==> config.mk <==
export PLATFORM = ihp-sg13g2
export DESIGN_NAME = inst_decode_stage
export DESIGN_NICKNAME = d
export VERILOG_FILES = /design/src/rtl/inst_decode_stage.sv
export SDC_FILE = /design/constraint.sdc
export NUM_CORES = 1
export LEC_CHECK = 0
export BUFFER_PORTS_ARGS = -buffer_cell sg13g2_buf_2
export CORE_MARGIN = 20
export CORE_UTILIZATION = 51
export DETAILED_ROUTE_END_ITERATION = 10
export PLACE_DENSITY = 0.83
export SYNTH_ARGS = -nofsm -noshare
export SYNTH_HDL_FRONTEND = slang
export SYNTH_SLANG_ARGS = --single-unit
==> constraint.sdc <==
create_clock -name clk -period 4.7 [get_ports clk]
set_clock_uncertainty 0.2 [all_clocks]
set_input_delay 1.41 -clock clk [delete_from_list [all_inputs] [get_ports clk]]
set_output_delay 1.41 -clock clk [all_outputs]
set_load 0.02 [all_outputs]
==> src/rtl/inst_decode_stage.sv <==
// Registered instruction-decode stage: a main output register plus one skid entry,
// with every field output sliced straight from the main register's stored word.
module inst_decode_stage #(
    parameter int unsigned       INST_W    = 32,
    parameter int unsigned       OPC_W     = 6,
    parameter int unsigned       REG_W     = 5,
    parameter int unsigned       SHAMT_W   = 5,
    parameter int unsigned       FUNCT_W   = 6,
    parameter int unsigned       DATA_W    = 32,
    parameter int unsigned       PC_W      = 32,
    parameter logic [OPC_W-1:0]  RTYPE_OPC = '0
) (
    input  logic                              clk,
    input  logic                              rst,
    input  logic                              flush,
    input  logic                              in_valid,
    output logic                              in_ready,
    input  logic [INST_W-1:0]                 in_inst,
    input  logic [PC_W-1:0]                   in_pc,
    output logic                              out_valid,
    input  logic                              out_ready,
    output logic [PC_W-1:0]                   out_pc,
    output logic [OPC_W-1:0]                  opecode,
    output logic [REG_W-1:0]                  rd,
    output logic [REG_W-1:0]                  rs,
    output logic [REG_W-1:0]                  rt,
    output logic [SHAMT_W-1:0]                shamt,
    output logic [FUNCT_W-1:0]                funct,
    output logic [INST_W-OPC_W-2*REG_W-1:0]   immd,
    output logic [DATA_W-1:0]                 imm_sext,
    output logic [DATA_W-1:0]                 imm_zext,
    output logic [INST_W-OPC_W-1:0]           addr,
    output logic                              is_rtype
);

    localparam int unsigned IMM_W  = INST_W - OPC_W - 2 * REG_W;
    localparam int unsigned ADDR_W = INST_W - OPC_W;
    localparam int unsigned RD_LSB = INST_W - OPC_W - REG_W;
    localparam int unsigned RS_LSB = RD_LSB - REG_W;
    localparam int unsigned RT_LSB = RS_LSB - REG_W;

    // Reject field layouts that do not tile the instruction word exactly.
    if (OPC_W + 3 * REG_W + SHAMT_W + FUNCT_W != INST_W) begin : g_bad_fields
        $error("inst_decode_stage: field widths do not sum to INST_W");
    end
    if (DATA_W < IMM_W) begin : g_bad_data_w
        $error("inst_decode_stage: DATA_W must be at least IMM_W");
    end

    typedef struct packed {
        logic              valid;
        logic [INST_W-1:0] inst;
        logic [PC_W-1:0]   pc;
    } entry_t;

    entry_t main_q, main_d;
    entry_t skid_q, skid_d;
    logic   ready_d;
    logic   accept;
    logic   deliver;

    assign accept  = in_valid && in_ready;
    assign deliver = main_q.valid && out_ready;

    // Next-state for the two entries; flush wins over accept and deliver.
    always_comb begin
        main_d = main_q;
        skid_d = skid_q;
        if (flush) begin
            main_d.valid = 1'b0;
            skid_d.valid = 1'b0;
        end else if (!main_q.valid || deliver) begin
            if (skid_q.valid) begin
                main_d       = skid_q;
                skid_d.valid = accept;
                if (accept) begin
                    skid_d.inst = in_inst;
                    skid_d.pc   = in_pc;
                end
            end else if (accept) begin
                main_d.valid = 1'b1;
                main_d.inst  = in_inst;
                main_d.pc    = in_pc;
            end else begin
                main_d.valid = 1'b0;
            end
        end else if (accept) begin
            skid_d.valid = 1'b1;
            skid_d.inst  = in_inst;
            skid_d.pc    = in_pc;
        end
        ready_d = !skid_d.valid;
    end

    always_ff @(posedge clk or posedge rst) begin
        if (rst) begin
            main_q   <= '0;
            skid_q   <= '0;
            in_ready <= 1'b1;
        end else begin
            main_q   <= main_d;
            skid_q   <= skid_d;
            in_ready <= ready_d;
        end
    end

    assign out_valid = main_q.valid;
    assign out_pc    = main_q.pc;
    assign opecode   = main_q.inst[INST_W-1 -: OPC_W];
    assign rd        = main_q.inst[RD_LSB +: REG_W];
    assign rs        = main_q.inst[RS_LSB +: REG_W];
    assign rt        = main_q.inst[RT_LSB +: REG_W];
    assign shamt     = main_q.inst[FUNCT_W +: SHAMT_W];
    assign funct     = main_q.inst[FUNCT_W-1:0];
    assign immd      = main_q.inst[IMM_W-1:0];
    assign imm_sext  = DATA_W'($signed(immd));
    assign imm_zext  = DATA_W'(immd);
    assign addr      = main_q.inst[ADDR_W-1:0];
    assign is_rtype  = (opecode == RTYPE_OPC);

endmodule

### Word-level counts from Yosys, hierarchy flattened

Index checks and enable logic that the tools add are counted.

* eq/ne operators: 1
* multiplexer cells: 9
* bitwise operators: 1
* reduce and logical (&&, ||, !) cells: 10

Operator list (number)
* $mux 65: 5
* $mux 64: 1
* $logic_not 6->1: 1
* $reduce_and 3->1: 2
* $reduce_bool 2->1: 2
* $mux 1: 3
* $logic_and 1x1->1: 2
* $logic_not 1->1: 2
* $ne 2x2->1 const B: 1
* $logic_or 1x1->1: 1
* $not 1->1: 1

* bits in registers: 131
* input bits: 69
* output and inout port bits: 173
* logic and storage cells: 28

### Depth between registers and ports, before layout

Gate-level depths: netlist of the first run.

* depth after elaboration: 6
* gate-level depth with buffers: 6
* mapped depth without buffers: 4

### Least setup slack after synthesis of the first run

No wires, ideal clock.

* path kind: input to register
* start point: input port out_ready
* end point: register skid_q[0] (netlist bit)
* setup time: 0.118 ns
* arrival: 2.037 ns
* data required time: 4.382 ns
* path slack: 2.345 ns
* cell stages on the path: 6
* buffers on the path: 2
* path through: nor2b_2 -> nor2_2 -> or3_2 -> buf_16 -> buf_16 -> mux2_1

* cells in the longest elaborated chain, start to end: 4
* elaborated cells on any way between the ends: 5
* those cells by class: 1 x eq/ne; 1 x mux; 3 x reduce/logical

RTL lines
* from (decl): line 21 `input logic out_ready,`
* $logic_and 1x1->1 *: line 63 `assign deliver = main_q.valid && out_ready;`
* $logic_or 1x1->1 *: line 72 `end else if (!main_q.valid || deliver) begin`
* $ne 2x2->1 (no line)
* $reduce_and 3->1 (no line)
* to (signal assigned): line 102 `skid_q <= skid_d;`
* to (decl): line 57 `entry_t skid_q, skid_d;`

Every way passes the cells marked *; elsewhere a longest branch is shown, timed or not.
A chain may end at the register's enable or synchronous reset.

### Final worst setup path of the first run

* start point: input port in_valid
* end point: register main_q (netlist bit out_pc[31])

* cells in the longest elaborated chain, start to end: 3

RTL lines
* from (decl): line 16 `input logic in_valid,`
* $logic_and 1x1->1: line 62 `assign accept = in_valid && in_ready;`
* $reduce_bool 2->1 (no line)
* $reduce_and 3->1 (no line)
* to (signal assigned): line 101 `main_q <= main_d;`
* to (decl): line 56 `entry_t main_q, main_d;`

Every way passes these cells.

==> metrics, run 1 <==
most area-consuming cells after synthesis=dfrbpq_1 (56%), mux2_1 (30%), buf_1 (6.8%); Crit Path Max Fanout=8; Pleak=591.1 nW; Cell Pwr Density=287.7 nW/um^2; Final setup viols=0; syn_area_per_cell=24.35 sq um; post-synth top area share=56.32%; Max-Cap Viols=0; GRT Overall Usage=8.348%; CTS H-tree lvls=5; # port buffers=225; Post-route DRC=0; Taps Inserted=0; synthesized area=11390 sq um; clock tree buffer depth=3; Post-CTS Setup Bufs=0; sw power=0.8630 mW; Fmax=359.1 MHz; total CTS buffers=49; drt total wl=23050 um; clock slew at reported path FFs=20 ps; gr ovfl total=0; max-fanout violation count=1; post-DP HPWL=18270 um; max-slew violation total from the final report=0; initial antenna violation count=0; clock power share=34.8%; core area=21440 sq um; fraction of layout cells with a size suffix above 1=41.50%; Post-Syn Instances=468; dominant synthesized flop cell=dfrbpq_1; Worst path slowest cell=buf_1; hold crit path type=flip-flop to flip-flop; Seq cells post-synth=131; Logic pwr share=16.3%; Slew @ Worst Pin=257.4 ps; Slew HR=89.73%; Net Sw Frac=21.26%; Layout Nets=750; CP arrival=2820 ps; fin crit period=2784 ps; Seq pwr share=48.8%; maximum vdd drop=0.001886 V; Pint=3.195 mW; # rows=38; Overall Power=4.058 mW; n_diodes=0; top-count cell post-synth=mux2_1; Synth Warn #=1; # clock sinks=131; Placed Cells=630; Initial Utilization=53.14%; Vias=3886; Worst Path Required=4740 ps; CTS tree=built; CTS Hold Bufs=0; startpoint types=input port; CP endpoint kind=flip-flop; failing checks=max-fanout violations; drt first pass iters=4; fin cells=682; most used cell, CP=buf_1; Seq/Total Area, Yosys=56.32%; chip width=189.5 um; full die area=35900 sq um; synth-to-layout area growth=23.82%; RSZ-0062 raised after global routing=no; vias in the first global route=4388; Final Hold Fails=0; CP delay by family, top=buffers and inverters; number of distinct library cells after synthesis=20; crit-path cells=buf_2 -> nor2b_2 -> nor2_1 -> nor3_2 -> buf_1 -> buf_1 -> buf_1 -> mux2_1; post-CTS resize count=0; Metal2 WL=11750 um; Yosys top cell by area=dfrbpq_1; die height=189.5 um; Iteration-0 DRC Markers=164; global-route wire length before repair=33780 um; Max stage delay on crit path=270 ps; DR vias/cell=5.698; root buffer cell=buf_8; Post-synth top cells=mux2_1 (188), dfrbpq_1 (131), buf_1 (107), buf_16 (7); Metal4 wire length=30 um; Sum Neg Setup Slack=0 ps; Metal3 wire length=11270 um; routed len/inst=33.80 um; GPL Wtd Cong=0.6346; post-route ant nets=0; CP Class=input port to flip-flop; Layout Utilization=65.80%; worst skew pair latency=360 ps; Tcrit/Tclk final=59.24%; io pins=242; crit path buf inv count=4; Fillers=943; largest net degree at the start of global routing=17; status=complete, but fails checks
-- worst paths after layout --
| path | to | slack (ps) | from | cells past startpoint |
|---|---|---|---|---|
| setup / recovery | out_pc[31]$_DFFE_PP0P_ | 1920 | in_valid | 8 |
| hold / removal | skid_q[12]$_DFFE_PP0P_ | 110 | skid_q[12]$_DFFE_PP0P_ | 1 |
| setup reg to reg | out_pc[31]$_DFFE_PP0P_ | 2860 | skid_q[64]$_DFF_PP0_ | 6 |
| hold reg to reg | skid_q[12]$_DFFE_PP0P_ | 110 | skid_q[12]$_DFFE_PP0P_ | 1 |
| max in group asynchronous | skid_q[39]$_DFFE_PP0P_ | 2140 | rst | 6 |
| min in group asynchronous | skid_q[18]$_DFFE_PP0P_ | 1180 | rst | 2 |
-- registers in the layout (all words and copies together) (netlist names) --
signal     flops
opecode        6
skid_q        65
addr          26
in_ready       1
out_valid      1
out_pc        32
-- routing by layer --
metal	part of all wire [%]	vias up	GRT usage (%)
Metal1	-	2034	-
Metal2	51	1846	19.56
Metal3	49	6	14.38
Metal4	0.13	0	0
Metal5	0	-	0
-- layout make-up --
| class | instances | area, sq um | share of cell area [%] |
|---|---|---|---|
| Tie cell | 16 | 116.1 | 0.8230 |
| Clock buffer | 49 | 1504 | 10.66 |
| Timing Repair Buffer | 275 | 2404 | 17.04 |
| Inverter | 2 | 10.89 | 0.07716 |
| Multi-Input combinational cell | 206 | 3640 | 25.80 |
| Sequential cell | 131 | 6418 | 45.49 |
| Clock inverter | 3 | 16.33 | 0.1157 |
-- power by group through the flow --
| stage | combinational (mW) | clock [mW] | sequential, mW |
|---|---|---|---|
| finish | 0.662 | 1.41 | 1.98 |
| global placement | 0.653 | 0 | 1.98 |
| global route | 0.704 | 1.48 | 2.01 |
| detailed placement | 0.666 | 0 | 1.99 |
| CTS | 0.670 | 1.43 | 1.98 |
| floorplan | 0.394 | 0 | 2.03 |
-- through the flow --
| stage | area [sq um] | setup WS (ps) | hold WS [ps] |
|---|---|---|---|
| after global placement | 12590 | 1612 | 108.7 |
| after CTS | 14110 | 1930 | 117.7 |
| after detailed placement | 12590 | 1541 | 108.8 |
| final | 14110 | 1916 | 113.4 |
| after global routing | 14110 | 1826 | 123.6 |
| after floorplan | 11500 | 643.1 | 99.13 |
-- logic make-up (layout without fill, tap and decap cells) --
| logic type | count (synthesis) | after routing | share of synthesized area [%] |
|---|---|---|---|
| compound gates | 4 | 4 | 0.3185 |
| buf+inv | 130 | 329 | 11.67 |
| flops | 131 | 131 | 56.32 |
| mux | 192 | 192 | 30.64 |
| other cells | 1 | 16 | 0.06369 |
| simple gates | 10 | 10 | 0.9873 |
-- cell usage in the layout (no fill, tap or decap), drive strengths merged --
cell type / n
a21oi: 3
or3: 1
o21ai: 1
tielo: 16
mux2: 192
or4: 1
nor2: 2
nor3: 2
buf: 324
nand2: 2
nor2b: 2
inv: 5
dfrbpq: 131
Note: power is estimated with default switching activity, not from simulation.
==> inputs of run 2 (changes only) <==
Clock period 4.7 ns to 2.9 ns, I/O delays scaled along.
==> run 2 against run 1 <==
  * The run still ends with max-fanout violations unresolved
  * Hold slack better by 0.75 ps
  * Combinational power is 62% higher
  * Via count is 1.1% lower
  * Largest cell class unchanged
  * Highest routed layer unchanged
==> metrics, run 2 (same netlist as run 1, synthesis figures left out) <==
post-DP HPWL=17900 um (-2.0%); routed len/inst=32.29 um (-4.5%); drt total wl=22220 um (-3.6%); root buffer cell=buf_8; global-route wire length before repair=32930 um (-2.5%); Slew HR=86.69% (-3.0 points); startpoint types=flip-flop; Final setup viols=0 (unchanged); Logic pwr share=16.4% (about the same); # port buffers=225 (unchanged); drt first pass iters=4 (unchanged); total CTS buffers=49 (unchanged); Slew @ Worst Pin=333.7 ps (+76.34 ps); DR vias/cell=5.586 (-2.0%); Overall Power=6.551 mW (+61%); maximum vdd drop=0.003845 V (+100%); vias in the first global route=4375 (-0.30%); WHS=114.1 ps (+0.7460 ps); initial antenna violation count=0 (unchanged); Max-Cap Viols=0 (unchanged); synth-to-layout area growth=24.59%; clock tree buffer depth=3 (unchanged); post-route ant nets=0 (unchanged); max FFs per register=65 (unchanged); Crit Path Max Fanout=8 (unchanged); fraction of layout cells with a size suffix above 1=42.30% (+0.80 points); GRT Overall Usage=8.123% (-0.23 points); Fmax=469.3 MHz; register area=6418 sq um (unchanged); die height=189.5 um (unchanged); Layout Nets=756 (+0.80%); Final Hold Fails=0 (unchanged); max-slew violation total from the final report=0 (unchanged); commonest non-fill, non-tap cells in the layout=buf_2 (230), mux2_1 (188), dfrbpq_1 (131), buf_1 (49), buf_8 (35); Worst Path Required=1830 ps (-2910 ps); Vias=3843 (-1.1%); multi-input logic area=3640 sq um (unchanged); Post-CTS Setup Bufs=0 (unchanged); clock power share=34.7% (about the same); Largest Register=skid_q; GPL Wtd Cong=0.6282 (-1.0%); Layout Utilization=66.20% (+0.41 points); CTS Hold Bufs=0 (unchanged); Tcrit/Tclk final=73.48%; CP arrival=1060 ps (-1760 ps); CP Class=flip-flop to primary output; Initial Utilization=53.14% (unchanged); # rows=38 (unchanged); Sum Neg Setup Slack=0 ps (unchanged); CP endpoint kind=primary output; Pint=5.183 mW (+62%); RSZ-0062 raised after global routing=no; Post-route DRC=0 (unchanged); Pleak=589.5 nW (-0.27%); chip width=189.5 um (unchanged); Net Sw Frac=20.88% (-0.39 points); Iteration-0 DRC Markers=151 (-7.9%); io pins=242 (unchanged); core area=21440 sq um (unchanged); worst skew pair latency=360 ps (about the same); status=complete, but fails checks; post-CTS resize count=0 (unchanged); hold crit path type=flip-flop to flip-flop; sw power=1.368 mW (+58%); max-fanout violation count=1 (unchanged); Fillers=932 (-1.2%); gr ovfl total=0 (unchanged); Taps Inserted=0 (unchanged); full die area=35900 sq um (unchanged); failing checks=max-fanout violations; commonest non-fill, non-tap cell in the layout=buf_2; # clock sinks=131 (unchanged); fin crit period=2131 ps; CTS tree=built; Cell Pwr Density=461.5 nW/um^2 (+60%); largest net degree at the start of global routing=17 (unchanged); CTS H-tree lvls=5 (unchanged); clock slew at reported path FFs=20 ps (about the same); n_diodes=0 (unchanged); Seq pwr share=49.0% (+0.2 points)
==> run 2: cell count changes in the layout (fill, tap and decap cells not counted), sizes merged <==
cell	delta
buf	+6
==> run 2: worst max-delay path, cell delays in order, from the launching register on <==
cell      delay [ps]
dfrbpq_1         230
buf_1            160
buf_1            160
buf_2            140
==> run 2: per-layer routing <==
metal   track usage (%)  vias to the layer above  routed length (um)
Metal1                -                     2053                   -
Metal2            18.37                     1778               10990
Metal3            14.49                       12               11160
Metal4          0.01239                        0                  63
Metal5                0                        -                   0
==> run 2: stage by stage <==
step	area [sq um]	instances	worst slack (ps)
floorplan	11510	483	476.4
global placement	12670	635	638.8
detailed placement	12680	636	491.9
CTS	14200	688	754.3
global route	14200	688	689.4
finish	14200	688	769.2
==> run 2: final cells by class <==
cell class | count | share of cell area (%)
clock buffers | 49 | 10.60
clock inverters | 3 | 0.1150
inverters | 2 | 0.08947
multi-input cells | 206 | 25.64
flip-flops and latches | 131 | 45.21
tie cells | 16 | 0.8180
repair buffers | 281 | 17.54
==> run 2: power by group through the flow <==
stage | Combinational [mW] | Clock (mW) | Sequential (mW)
2_1_floorplan | 0.639 | 0 | 3.28
3_3_place_gp | 1.06 | 0 | 3.21
3_5_place_dp | 1.08 | 0 | 3.22
4_1_cts | 1.09 | 2.30 | 3.21
5_1_grt | 1.14 | 2.39 | 3.25
6_report | 1.07 | 2.27 | 3.21
==> run 2: worst paths after layout <==
| check | startpoint | endpoint | slack [ps] | cells after the start |
|---|---|---|---|---|
| worst max-delay path | addr[15]$_DFFE_PP0P_ | imm_sext[24] | 770 | 3 |
| worst min-delay path | skid_q[28]$_DFFE_PP0P_ | skid_q[28]$_DFFE_PP0P_ | 110 | 1 |
| worst max register to register | skid_q[64]$_DFF_PP0_ | out_pc[4]$_DFFE_PP0P_ | 1100 | 7 |
| worst min register to register | skid_q[28]$_DFFE_PP0P_ | skid_q[28]$_DFFE_PP0P_ | 110 | 1 |
| max in group asynchronous | rst | addr[21]$_DFFE_PP0P_ | 1360 | 4 |
| min in group asynchronous | rst | skid_q[3]$_DFFE_PP0P_ | 580 | 2 |
